===== config.mk =====
export PLATFORM = ihp-sg13g2
export DESIGN_NAME = serial_add_sub
export DESIGN_NICKNAME = d
export VERILOG_FILES = /design/src/rtl/serial_arith_pkg.sv /design/src/rtl/fa_cell.sv /design/src/rtl/half_adder.sv /design/src/rtl/serial_add_sub.sv
export SDC_FILE = /design/constraint.sdc
export NUM_CORES = 1
export LEC_CHECK = 0
export BUFFER_PORTS_ARGS = -buffer_cell sg13g2_buf_2
export CORE_MARGIN = 20
export CORE_UTILIZATION = 35
export DETAILED_ROUTE_END_ITERATION = 8
export SLEW_MARGIN = 20
export SYNTH_ARGS = -nofsm -noshare
export SYNTH_HDL_FRONTEND = slang
export SYNTH_SLANG_ARGS = --single-unit

===== constraint.sdc =====
create_clock -name clk -period 1 [get_ports clk]
set_clock_uncertainty 0.05 [all_clocks]
set_input_delay 0.1 -clock clk [delete_from_list [all_inputs] [get_ports clk]]
set_output_delay 0.1 -clock clk [all_outputs]
set_load 0.005 [all_outputs]

===== src/rtl/serial_arith_pkg.sv =====
// serial_arith_pkg: state encoding and opcode constants shared by the serial arithmetic unit
package serial_arith_pkg;
    typedef enum logic [1:0] {
        S_IDLE = 2'd0,
        S_RUN  = 2'd1,
        S_DONE = 2'd2
    } state_t;
    localparam logic OP_ADD = 1'b0;
    localparam logic OP_SUB = 1'b1;
endpackage


===== src/rtl/fa_cell.sv =====
// fa_cell: one-bit full adder from two half adders and an OR
module fa_cell (
    input  logic a,
    input  logic b,
    input  logic c_in,
    output logic s,
    output logic c_out
);
    logic s0, c0, c1;
    half_adder u_ha0 (.a(a),  .b(b),    .s(s0), .c(c0));
    half_adder u_ha1 (.a(s0), .b(c_in), .s(s),  .c(c1));
    assign c_out = c0 | c1;
endmodule


===== src/rtl/half_adder.sv =====
// half_adder: one-bit half adder
module half_adder (
    input  logic a,
    input  logic b,
    output logic s,
    output logic c
);
    assign s = a ^ b;
    assign c = a & b;
endmodule


===== src/rtl/serial_add_sub.sv =====
// serial_add_sub: bit-serial add/subtract, one bit per clock LSB first, start/busy/done handshake
module serial_add_sub
    import serial_arith_pkg::*;
#(
    parameter int WIDTH = 8,
    parameter int CNT_W = $clog2(WIDTH)
) (
    input  logic             clk,
    input  logic             reset,
    input  logic             start,
    input  logic             sub,
    input  logic [WIDTH-1:0] a,
    input  logic [WIDTH-1:0] b,
    output logic             busy,
    output logic             done,
    output logic [WIDTH-1:0] result,
    output logic             c_out,
    output logic             overflow
);
    state_t           state_q, state_d;
    logic [WIDTH-1:0] a_q, a_d, b_q, b_d, res_q, res_d;
    logic [CNT_W-1:0] cnt_q, cnt_d;
    logic             carry_q, carry_d, c_out_q, c_out_d, ovf_q, ovf_d;
    logic             fa_s, fa_c, last;

    fa_cell u_fa (.a(a_q[0]), .b(b_q[0]), .c_in(carry_q), .s(fa_s), .c_out(fa_c));

    assign last = cnt_q == CNT_W'(WIDTH - 1);

    always_comb begin
        state_d = state_q;
        a_d     = a_q;
        b_d     = b_q;
        res_d   = res_q;
        cnt_d   = cnt_q;
        carry_d = carry_q;
        c_out_d = c_out_q;
        ovf_d   = ovf_q;
        if (state_q == S_IDLE && start) begin
            a_d     = a;
            b_d     = (sub == OP_SUB) ? ~b : b;
            carry_d = sub;
            cnt_d   = '0;
            state_d = S_RUN;
        end else if (state_q == S_RUN) begin
            a_d     = a_q >> 1;
            b_d     = b_q >> 1;
            res_d   = {fa_s, res_q[WIDTH-1:1]};
            carry_d = fa_c;
            cnt_d   = last ? '0 : cnt_q + 1'b1;
            // carry_q is the carry into the MSB on the last bit
            if (last) begin
                c_out_d = fa_c;
                ovf_d   = carry_q ^ fa_c;
                state_d = S_DONE;
            end
        end else if (state_q != S_IDLE) begin
            state_d = S_IDLE;
        end
    end

    always_ff @(posedge clk or posedge reset) begin
        if (reset) begin
            state_q <= S_IDLE;
            a_q     <= '0;
            b_q     <= '0;
            res_q   <= '0;
            cnt_q   <= '0;
            carry_q <= 1'b0;
            c_out_q <= 1'b0;
            ovf_q   <= 1'b0;
        end else begin
            state_q <= state_d;
            a_q     <= a_d;
            b_q     <= b_d;
            res_q   <= res_d;
            cnt_q   <= cnt_d;
            carry_q <= carry_d;
            c_out_q <= c_out_d;
            ovf_q   <= ovf_d;
        end
    end

    assign busy     = state_q == S_RUN;
    assign done     = state_q == S_DONE;
    assign result   = res_q;
    assign c_out    = c_out_q;
    assign overflow = ovf_q;
endmodule


# Word level (Yosys, flattened, before mapping)
# Cells that the tools add are included.
[classes]
n_eq_ne = 4
addsub = 1
n_reduce_logical = 8
n_bitwise = 8
mux = 14
[ops]
columns = ["op", "count"]
rows = [
  ["2-to-1 mux 8 bit", 5],
  ["2-to-1 mux 3 bit", 3],
  ["2-to-1 mux 2 bit", 4],
  ["inverter 8 bit", 1],
  ["AND reduction 2 bit", 2],
  ["nonzero test 2 bit", 2],
  ["adder 3 x 1 -> 3 bit, second input constant", 1],
  ["equality test 3 bit, second input constant", 1],
  ["inequality test 3 x 1 -> 1 bit, second input constant", 1],
  ["AND reduction 3 bit", 1],
  ["nonzero test 3 bit", 1],
  ["bitwise XOR 1 bit", 3],
  ["AND 1 bit", 2],
  ["equality test 2 x 1 -> 1 bit, second input constant", 1],
  ["equality test 2 bit, second input constant", 1],
  ["logical NOT 2 bit", 1],
  ["2-to-1 mux 1 bit", 2],
  ["logical AND 1 bit", 1],
  ["inverter 1 bit", 1],
  ["bitwise OR 1 bit", 1],
]
[totals]
in_bits = 20
wordCells = 43
reg_bits = 32
out_inout_bits = 12

# Depth between registers and ports, before layout
# Gate-level depths: netlist (run 1).
[depth]
word_depth = 5
ltp_mapped = 5
mapped_depth_nobuf = 4

# Hierarchy
# From an unflattened synthesis (run 1), not the netlist that was laid out.
[hier_totals]
hier_cells = 134
area_unflattened_um2 = 2726.7
[modules_own_cells]
columns = ["mod", "instances", "area_each_um2", "seq_area_each_um2", "cells_per_inst"]
rows = [
  ["serial_add_sub", 1, 2670.5, 1567.6, 129],
  ["half_adder", 2, 23.6, 0.0, 2],
  ["fa_cell", 1, 9.1, 0.0, 1],
]

# Worst setup path before layout (run 1)
# Ideal clock, no wire load.
[synth_path]
kind = "flip-flop to flip-flop"
start = "register state_q[1]"
end = "register ovf_q (netlist: overflow)"
setup_ns = 0.122
path_buffers = 1
setup_slack_ns = 0.069
arrival_ns = 0.759
required_ns = 0.828
synth_period_minus_slack_ns = 0.931
stages_incl_launch_ff = 6
cell_sequence = "dfrbpq_1 -> buf_8 -> nand2b_2 -> inv_8 -> and3_2 -> mux2_1"
[synth_via]
word_cells_on_any_way = 5
cone_classes = "eq/ne (1); bitwise (1); reduce/logical (3)"
[synth_lines]
columns = ["item", "line_no", "text"]
rows = [
  ["start: declaration", "serial_add_sub.sv:20", "state_t state_q, state_d;"],
  ["start signal: assignment", "serial_add_sub.sv:73", "state_q <= state_d;"],
  ["equality test 2 x 1 -> 1 bit", "-", ""],
  ["net busy", "serial_add_sub.sv:14", "output logic busy,"],
  ["AND reduction 3 bit (no source line)", "-", ""],
  ["end signal: assignment", "serial_add_sub.sv:80", "ovf_q <= ovf_d;"],
  ["end: declaration", "serial_add_sub.sv:23", "logic carry_q, carry_d, c_out_q, c_out_d, ovf_q, ovf_d;"],
]
# The timed path passes the listed nets, and every way through them passes these cells.
# A chain may end at the register's enable or synchronous reset.

# Worst setup path in the final report (run 1)
[layout_path]
start = "register state_q[0]"
end = "register ovf_q (netlist: overflow)"
[layout_via]
elab_chain_cells = 4
word_cells_on_any_way = 5
cone_classes = "eq/ne (1); bitwise (1); reduce/logical (3)"
[layout_lines]
columns = ["item", "line_no", "text"]
rows = [
  ["logical NOT 2 bit", "serial_add_sub.sv:39", "if (state_q == S_IDLE && start) begin"],
  ["logical AND 1 bit", "serial_add_sub.sv:39", ""],
  ["inverter 1 bit (no source line)", "-", ""],
  ["AND reduction 3 bit (no source line) (*)", "-", ""],
]
# Every way passes the cells marked *; elsewhere a longest branch is shown, timed or not.

==> results.txt, run 1 <==
- RSZ-0062 raised after global routing: no
- Of the post-synthesis cell area, the part taken by muxes is 6.92%.
- Net switching is 23.9% of the power.
* Number of clock buffers inserted by TritonCTS: 9
* Number of well taps: 0
- After synthesis, the largest family of logic cells by area is compound AO/OA/AOI/OAI gates.
- In this run the number of H-tree levels came out at 3.
* Std-Cell Rows: 23
- The slowest stage of the critical path is the dfrbpq_1 cell.
* Peak supply drop: 9.93 mV
- # setup viols final: 0
- Crit path kind: reg2reg
- The worst setup path is captured at a flip-flop.
- The floorplan step set the die height to 131 um.
- The worst hold path terminates at a_q[7].
- The repair_antennas step left the layout with diodes totalling 0.
* Final period utilization: 93.8%
- Worst hold start: a[7]
- In this run, flip-flops and latches consume 58.4% of the power.
- Count of buffers inserted at the top-level ports: 31
* Number of buffers inserted for hold repair after clock tree synthesis: 0
- Number of antenna violations at the first check in global routing: 0
- Synthesis instantiated 24 different standard cells from the library.
- In this run the clock root is driven by a buf_4.
* Maximum number of pins on one net before global-route repair: 9
- Headroom to the max-slew limit came out at 91.9%.
- Synth top area share: 54.3%
- Top flip-flop cell by instance count after synthesis: dfrbpq_1
* Detail Placement HPWL: 3800 um
- The flow ran to the end, and the final reports show no timing, DRC or antenna violations.
- Setup total negative slack on the finished layout was measured at 0 ns.
- In the routed layout, each cell is associated on average with a via count of 5.91.
- The number of cells on the worst reg-to-reg path is 4.
- Reg2Reg Launch Point: state_q[0]
- Area inside the core boundary: 7850 um2
- The internal portion of the total power is 3.57 mW.
- Synth Net Count: 179
* Clock-pin slew on the worst setup and hold paths: 0.04 ns
* Total power divided by cell area: 1370 nW/um2
- Routability Congestion: 0.516
* Final hold violation count: 0
- The synthesized netlist devotes 5.03% of its cell area to XOR and XNOR gates.
- Summing the areas of all compound-gate instances in the mapped netlist gives 16.5% of the synthesized area.
* Yosys warning total: 1
- Number of iterations in the first detailed-routing pass: 4
* Post-Synthesis Mean Instance Area: 18.2 um2
* Final min period: 0.938 ns
- OpenSTA, run right after detailed placement, puts the worst setup slack at 0.0513 ns.
* Metal3 usage: 7.37%
- After the last flow step, the layout net total stands at 234.
* Max-cap viol count: 0
* Critical path arrival: 0.99 ns
* Final Slew Violations: 0
* Max FO, Critical Path: 8
- Across all setup checks in the final design, the least slack found is 0.0620 ns.
- Area grow syn2layout: 18.7%
- Metal4 usage in global routing: 0%
* Combinational power share: 28.8%
* Worst hold path type: in2reg
- For the worst-skew pair, the clock arrives at the later sink with an insertion delay of 0.22 ns.
- In this run, the clock network consumes 12.8% of the power.
* Max-fanout violation count: 0
- Global routing used 4.31% of the available tracks.
- For this run, design rule violations remaining after detail routing come to 0.
- Switching power of the nets: 1.12 mW
* F_max: 1.07 GHz
* Total Power: 4.69 mW
- After synthesis, flip-flops and latches occupy 54.3% of the total area.
- Number of vias in the routed layout: 1252
- TritonCTS built the clock tree.
- For the pin with the worst max-slew slack, the measured transition is 0.204 ns.
- Initial cell density of the core: 36.8%
- First element of the critical path: state_q[0]
- STA classifies the critical path startpoint as a flip-flop.
- The die covers 17100 um2.
* Ordered list of cells on the worst path: nand2b_2, inv_8, and3_2, mux2_1
* Vias in the first global route: 1361
* Global route hottest layer: Metal2
* Post-synth top area cell: dfrbpq_1
- Most instantiated cells after synthesis: dfrbpq_1 (32), o21ai_1 (32), a22oi_1 (14)
* Drt total wl: 5060 um
* Global-route wire length before repair: 8040 um
- Measured along the x axis, the die boundary spans 131 um.
- Flop and latch count out of synthesis: 32
- Routed Antenna Nets: 0
- Initial DRC count: 58
- The endpoint identified for the worst register-to-register timing path is overflow.
- Combined area of all synthesized cells: 2890 um2
* Hold Path Cell Cnt: 3
- After detailed routing, the average wire length per cell comes to 23.8 um.
- Longest individual stage delay on the worst path: 0.26 ns
- Ranked by total cell area, the synthesized netlist is headed by dfrbpq_1 (54%), o21ai_1 (10%), mux2_1 (6.9%).
* Register-to-Register Setup Slack: 0.06 ns
* Leakage: 295 nW
* Simple-gate share of the synthesized area: 10.6%
* Clock sink count: 32
- In the global route stage, Metal2 resource usage came out at 10.2%.
- Fraction of layout cells with a size suffix above 1: 25.9%
* Data required time at the worst endpoint: 1.05 ns
- Maximum buffer depth of the clock tree: 2
* Number of I/O pins: 32
- Number of instances in the synthesized netlist: 159
* Total grt overflow: 0
[placed cells by master (no fill, tap or decap), types with 2 or more instances in the layout]
cell type and instances:
mux2_1 11, and2_1 3, xnor2_1 3, o21ai_1 32
inv_1 12, buf_1 12, dfrbpq_1 32, a22oi_1 14
buf_8 3, buf_2 39, xor2_1 7, buf_4 9
nand3b_1 2, nor2_1 3, nor2b_1 8, nand2b_1 10
nand2_1 3, a21oi_1 2
[timing repair]
item | in CTS | in global routing
setup endpoints to repair | 0 | 10
gates resized for setup | 0 | 3
setup buffers | 0 | 2
[layer usage]
layer	part of all wire (%)	vias to the layer above	wire, um
Metal1	-	676	-
Metal2	50	561	2550
Metal3	48	15	2430
Metal4	1.4	0	71
Metal5	0	-	0
[power by group through the flow]
stage | sequential, mW | combinational (mW) | clock, mW
global placement | 2.75 | 1.31 | 0
floorplan | 2.70 | 0.948 | 0
CTS | 2.75 | 1.34 | 0.621
finish | 2.74 | 1.35 | 0.601
global route | 2.79 | 1.49 | 0.672
detailed placement | 2.77 | 1.33 | 0
[cell families after synthesis]
kind of cell	count (synthesis)
AOI/OAI and AO/OA	49
xor gates and xnor gates	10
buffers and inverters	24
DFF	32
muxes	11
and+or+nand+nor	33
[cell type report]
cell class,count,area (um2)
clock buffer,9,131
fill,480,4420
inverter,14,90.7
multi-input combinational,103,1130
sequential,32,1570
timing repair buffer,54,512
[through the flow]
step                instance area, um2  utilization [%]  cells  hold slack (ns)
floorplan                         2890                -    159            0.160
finish                            3430             43.7    212          0.00917
global placement                  3280             41.8    201            0.228
global route                      3430             43.7    212          0.00344
detailed placement                3280             41.8    201            0.235
CTS                               3410             43.4    210         0.000684
[critical path: cells and delay by family (launching register included)]
| family | cells | cell delay [ns] |
|---|---|---|
| muxes | 1 | 0.16 |
| buffers and inverters | 1 | 0.05 |
| and+or+nand+nor | 2 | 0.30 |
| DFF | 1 | 0.26 |
[registers in the layout, indices dropped and copies added (netlist names)]
name	flops
a_q	8
b_q	8
result	8
cnt_q	3
state_q	2
c_out	1
carry_q	1
overflow	1
[worst max-delay path by stage]
stage | to | slack [ns] | depth (start not counted)
after global placement | a_q[4] | 0.07 | 5
after detailed placement | result[2] | 0.05 | 4
after floorplan | overflow | 0.07 | 5
final | overflow | 0.06 | 4
after CTS | done | 0.04 | 4
after global routing | done | 0.007 | 4
(Power assumes the default switching activity.)
==> run 2, diff against run 1 <==
==> constraint.sdc (replaced) <==
create_clock -name clk -period 1 [get_ports clk]
set_clock_uncertainty 0.05 [all_clocks]
set_input_delay 0.3 -clock clk [delete_from_list [all_inputs] [get_ports clk]]
set_output_delay 0.3 -clock clk [all_outputs]
set_load 0.005 [all_outputs]
==> results.txt, run 2 (same netlist as run 1, synthesis figures left out) <==
- The total die area came to 17100 um2 (unchanged).
- The number of max-fanout violations in the final report is 0 (unchanged).
* Initial cell density of the core: 36.8% (unchanged)
- The maximum fanout along the worst path came to 2 (-6).
- The number of endpoints with negative hold slack in the final report was 0 (unchanged).
- Post-route core utilization: 44.9% (+1.2 points)
* First element of the critical path: state_q[1]
- The tightest slew margin relative to the limit is 93.9% (+2.1 points).
- Area grow syn2layout: 22.1%
* Area inside the core boundary: 7850 um2 (unchanged)
- Final min period: 1.01 ns (+0.0725 ns)
* Worst hold start: a[7]
- Capture point of the worst reg-to-reg path: overflow
* Number of antenna violations at the first check in global routing: 0 (unchanged)
- STA classifies the critical path startpoint as a flip-flop.
* Post-detailed-route wirelength per cell: 24.6 um (+2.9%)
- Violations in the final reports: setup timing
- The DRC violations left came to 0 (unchanged).
- The overall global routing resource usage is 4.38% (+0.076 points).
- The number of nets still failing antenna checks after routing is 0 (unchanged).
- The total clock buffers created by CTS was 9 (unchanged).
- The share of power burned in registers came to 56.7% (-1.7 points).
* H-tree lvl count: 3 (unchanged)
- Capture point of the critical path: busy
- The half-perimeter wire length after detailed placement was 3880 um (+2.1%).
* Hold WS: 0.203 ns (+0.193 ns)
- Insertion delay of the later-clocked pin in the worst-skew pair: 0.22 ns (about the same)
- Internal: 3.69 mW (+3.1%)
- Metal4 Wirelength: 52 um (-27%)
* Data required time at the worst endpoint: 0.65 ns (-0.40 ns)
* Wire length on Metal3: 2520 um (+3.8%)
- Register-to-Register Setup Slack: 0.02 ns (-0.04 ns)
- The slew at the pin with the worst max-slew slack is 0.152 ns (-0.0520 ns).
- The largest vdd supply drop was 13.1 mV (+32%).
- The count of boundary I/O pins is 32 (unchanged).
- Maximum buffer depth of the clock tree: 2 (unchanged)
* Avg Vias per Cell: 5.77 (-2.4%)
- The library cell used most frequently in the layout, excluding fill and tap cells, is buf_2.
* Std-Cell Rows: 23 (unchanged)
- The critical path is of the reg2out type.
* Reg2Reg Launch Point: state_q[1]
- Initial DRC count: 60 (+3.4%)
* Count of buffers inserted at the top-level ports: 31 (unchanged)
- Switching power share of the total: 24.1% (+0.21 points)
- Max-cap viol count: 0 (unchanged)
* Leakage: 291 nW (-1.4%)
- Number of iterations in the first detailed-routing pass: 4 (unchanged)
* Total grt overflow: 0 (unchanged)
* Total power divided by cell area: 1380 nW/um2 (+0.60%)
- The number of cells on the worst reg-to-reg path was 5 (+1).
* Layout Nets: 236 (+0.85%)
* F_max: 0.990 GHz (-7.2%)
- Maximum number of pins on one net before global-route repair: 9 (unchanged)
* Total inserted antenna cells: 0 (unchanged)
* Outcome: finished, violations left
* Combinational power share: 30.6% (+1.8 points)
- The path class of the tightest hold or removal check is in2reg.
- Setup repair after global routing could not meet its margin everywhere.
- The wire length on Metal2 was 2680 um (+4.9%).
- The worst setup path is captured at an output pin.
* Drt total wl: 5250 um (+3.9%)
* # setup viols final: 1 (+1)
- The die width came to 131 um (unchanged).
* Clock sink count: 32 (unchanged)
- Number of filler instances in the final layout: 477 (-0.63%)
- The clock transition at the registers of the reported paths was 0.04 ns (about the same).
- Switching power of the nets: 1.17 mW (+4.3%)
- Critical path arrival: 0.66 ns (-0.33 ns)
- The first-pass GRT wire length is 8280 um (+3.0%).
- CTS tree: done
- The share of total power in the clock network is 12.8% (about the same).
* Die span in y: 131 um (unchanged)
- Commonest cells after routing, fill and taps aside: buf_2 (40), o21ai_1 (32), dfrbpq_1 (30)
- The worst setup margin was -0.0105 ns (-0.0725 ns).
- Clk root buf: buf_4
- Number of well taps: 0 (unchanged)
- The total of hold buffers inserted after clock tree synthesis came to 0 (unchanged).
- The share of the clock period used by the worst path after layout was 101% (+7.3 points).
- The count of vias placed by the detailed router was 1234 (-1.4%).
- Routability Congestion: 0.512 (-0.68%)
- Final Slew Violations: 0 (unchanged)
- Vias in the first global route: 1385 (+1.8%)
- Fraction of layout cells with a size suffix above 1: 30.8% (+4.9 points)
[run 2: cell types whose count changed in the layout (fill, tap and decap cells not counted)]
cell      previous run  this run
buf_1               12         8
buf_2               39        40
buf_4                9        11
buf_8                3         6
dfrbpq_1            32        30
dfrbpq_2             0         2
inv_1               12        11
inv_4                0         1
nor2_1               3         2
nor2_2               0         1
nor2b_1              8         7
nor2b_2              0         1
[run 2: how the worst min path moves through the flow]
stage	endpoint	slack, ns	cells after the start
after floorplan	b_q[7]	0.22	2
after global placement	b_q[4]	0.23	2
after detailed placement	b_q[7]	0.23	2
after CTS	a_q[7]	0.20	3
after global routing	a_q[7]	0.20	3
final	a_q[7]	0.20	3
[run 2: metrics by stage]
| step | cells | TNS [ns] | power (mW) | worst slack, ns | area (um2) |
|---|---|---|---|---|---|
| after floorplan | 159 | 0 | 3.65 | 0.0187 | 2890 |
| after global placement | 201 | 0 | 4.12 | 0.0609 | 3290 |
| after detailed placement | 201 | 0 | 4.15 | 0.0301 | 3290 |
| after CTS | 213 | -0.0305 | 4.84 | -0.0220 | 3480 |
| after global routing | 214 | -0.127 | 5.13 | -0.0531 | 3520 |
| final | 214 | -0.0105 | 4.86 | -0.0105 | 3520 |
[run 2: cell type report]
cell class                      count  area [um2]  area share [%]
Sequential cell                    32        1570            44.6
Multi-Input combinational cell    103        1130            32.2
Timing Repair Buffer               56         591            16.8
Clock buffer                        9         131            3.71
Inverter                           14        96.2            2.73
[run 2: timing repair]
| action | CTS | global route |
|---|---|---|
| setup endpoints to repair | 2 | 12 |
| pin swaps | 0 | 1 |
| resized for setup | 5 | 6 |
| setup buffers | 3 | 1 |
[run 2: power groups by stage]
stage                     Sequential (mW)  Clock [mW]  Combinational [mW]
final                                2.75       0.620                1.48
after global routing                 2.80       0.695                1.63
after CTS                            2.77       0.633                1.44
after detailed placement             2.78           0                1.37
after global placement               2.77           0                1.35
after floorplan                      2.70           0               0.948
[run 2: critical path, stage by stage (launching register included)]
cell	delay, ns
dfrbpq_2	0.19
nand2b_2	0.15
inv_8	0.04
buf_8	0.06
[run 2: per-layer routing]
layer,up-vias,part of all wire [%],track usage [%]
Metal5,-,0,0
Metal4,0,0.99,0
Metal3,10,48,7.62
Metal2,543,51,10.2
Metal1,681,-,-
==> run 3, diff against run 2 <==
CORE_UTILIZATION = 55   (was 35)
PLACE_DENSITY = 0.81   (was default)
==> results.txt, run 3 (same netlist as run 1, synthesis figures left out) <==
- Outcome: finished, violations left
* Violations in the final reports: setup timing
- The worst setup path is captured at an output pin.
* Longest individual stage delay on the worst path: 0.20 ns (about the same)
* Maximum number of pins on one net before global-route repair: 9 (unchanged)
- Peak supply drop: 11.1 mV (-16%)
- The mean number of vias per cell was 5.95 (+3.3%).
- Number of vias in the routed layout: 1292 (+4.7%)
* GR Util All Layers: 6.02% (+1.6 points)
- The number of max-fanout violations in the final report was 0 (unchanged).
* Capture point of the critical path: busy
- Compared with the post-synthesis result, the final layout area differs by 22.3%.
- Crit path kind: reg2out
- The static power due to leakage was 110 nW (-62%).
- The maximum fanout along the worst path came to 2 (unchanged).
- The count of input and output buffers is 31 (unchanged).
* Transition at the pin with the smallest max-transition slack: 0.172 ns (+0.0197 ns)
- TritonCTS built the clock tree.
- The placement-stage cell area is 3300 um2 (+0.33%).
- The core area came to 4900 um2 (-38%).
- Leaving out fill and tap cells, the most frequent cell in the layout is buf_2.
- Ordered list of cells on the worst path: nand2b_2, inv_8, buf_8
- The clock sink count was 32 (unchanged).
- The combinational group share of total power came to 30.7% (about the same).
* Clock-pin slew on the worst setup and hold paths: 0.04 ns (about the same)
* Final Slew Violations: 0 (unchanged)
* Routed Antenna Nets: 0 (unchanged)
* Delay-heaviest family, CP: flip-flops
* Worst hold path type: in2reg
* Post-detailed-route wirelength per cell: 23.9 um (-2.7%)
- The final routed wirelength across all metal layers was 5190 um (-1.3%).
- Worst path slowest cell: dfrbpq_2
- Data required time at the worst endpoint: 0.65 ns (about the same)
* Fraction of layout cells with a size suffix above 1: 28.1% (-2.7 points)
- Routability Congestion: 0.528 (+3.0%)
- Number of clock buffers inserted by TritonCTS: 9 (unchanged)
- Final total negative setup slack: -0.00469 ns (+0.00582 ns)
- Maximum buffer depth of the clock tree: 2 (unchanged)
* Total Power: 4.86 mW (about the same)
* Reg2Reg Launch Point: state_q[1]
* Detail Placement HPWL: 4030 um (+3.9%)
- Total stage count of the critical path: 3 (unchanged)
- Part of the power in registers: 56.9% (+0.2 points)
* Capture point of the worst reg-to-reg path: c_out
- The aggregate global routing overflow is 0 (unchanged).
- Number of cells traversed by the worst register-to-register path: 5 (unchanged)
- Max-cap viol count: 0 (unchanged)
- The combined buffer and inverter count along the critical path is 2 (unchanged).
- Number of iterations in the first detailed-routing pass: 4 (unchanged)
* Final period utilization: 100% (-0.58 points)
- The tightest slew margin relative to the limit is 93.2% (-0.79 points).
- The number of cell rows came to 18 (-22%).
- Final setup margin: -0.00469 ns (+0.00582 ns)
- Vias in the first global route: 1331 (-3.9%)
* Initial cell density of the core: 58.9% (+22 points)
* Worst Setup Slack post-DPL: -0.00958 ns (-0.0397 ns)
- # setup viols final: 1 (unchanged)
- H-tree lvl count: 3 (unchanged)
* Finished layout cell area: 3530 um2 (+0.21%)
- The total power density per cell area was 1380 nW/um2 (-0.18%).
- Initial DRC count: 90 (+50%)
- The number of well taps was 0 (unchanged).
- The total die area came to 12600 um2 (-26%).
* Final min period: 1.00 ns (-0.00582 ns)
- Switching power of the nets: 1.19 mW (+1.4%)
* First element of the critical path: state_q[1]
- Critical path arrival: 0.65 ns (about the same)
- STA classifies the critical path startpoint as a flip-flop.
- The clock latency at the later pin of the worst-skew pair was 0.21 ns (about the same).
- In the layout the commonest cells are buf_2 (38), o21ai_1 (32), dfrbpq_1 (30).
* Switching power share of the total: 24.4% (+0.34 points)
* Internal: 3.67 mW (-0.42%)
- Register-to-Register Setup Slack: 0.02 ns (about the same)
- The first-pass GRT wire length is 8240 um (-0.53%).
* Number of antenna violations at the first check in global routing: 0 (unchanged)
- The upper clock frequency limit came to 0.995 GHz (+0.58%).
* Die span in y: 112 um (-14%)
* Layout Nets: 239 (+1.3%)
- Setup repair after global routing could not meet its margin everywhere.
- The share of total power in the clock network was 12.4% (-0.4 points).
* Final hold violation count: 0 (unchanged)
- The startpoint identified for the worst hold timing path is a[7].
- Post-route DRC violation count: 0 (unchanged)
- Clk root buf: buf_4
* Number of I/O pins: 32 (unchanged)
* Post-route core utilization: 72.1% (+27 points)
* Total inserted antenna cells: 0 (unchanged)
- The die width was 112 um (-14%).
[run 3: metrics by stage]
step           hold WS (ns)  instances
2_1_floorplan         0.217        159
3_3_place_gp          0.232        202
3_5_place_dp          0.239        202
4_1_cts               0.212        214
5_1_grt               0.210        217
6_report              0.219        217
[run 3: worst min path at each step]
stage / slack, ns / endpoint / cells past startpoint
after global routing: 0.21 / a_q[7] / 3
after floorplan: 0.22 / b_q[7] / 2
after global placement: 0.23 / b_q[3] / 2
after CTS: 0.21 / a_q[7] / 3
after detailed placement: 0.24 / a_q[2] / 2
final: 0.22 / a_q[7] / 3
[run 3: cell type report]
class,count,area [um2]
fillers,226,1370
inverters,14,103
repair buffers,59,595
multi-input cells,103,1130
flip-flops and latches,32,1570
clock buffers,9,131
[run 3: power groups by stage]
stage               Clock, mW  Combinational [mW]  Sequential, mW
finish                  0.604                1.49            2.76
global route            0.671                1.63            2.81
CTS                     0.618                1.46            2.76
detailed placement          0                1.39            2.77
global placement            0                1.32            2.76
floorplan                   0               0.948            2.70
[run 3: per-layer routing]
layer	routed length, um	track usage (%)	vias up
Metal1	-	-	688
Metal2	2840	15.7	579
Metal3	2250	9.20	23
Metal4	84	0	2
Metal5	10	0	-
[run 3: what timing repair did]
action | CTS | global route
gates resized for setup | 7 | 4
pin swaps | 0 | 2
hold buffers | 0 | 0
setup endpoints to repair | 2 | 17
setup buffers | 3 | 3
cloned | 0 | 0
endpoints found under the hold margin | 0 | 0
[run 3: worst min-delay path, delay by kind of cell]
family / cells / cell delay [ns]
buffers and inverters: 2 / 0.09
AO/OA/AOI/OAI: 1 / 0.06
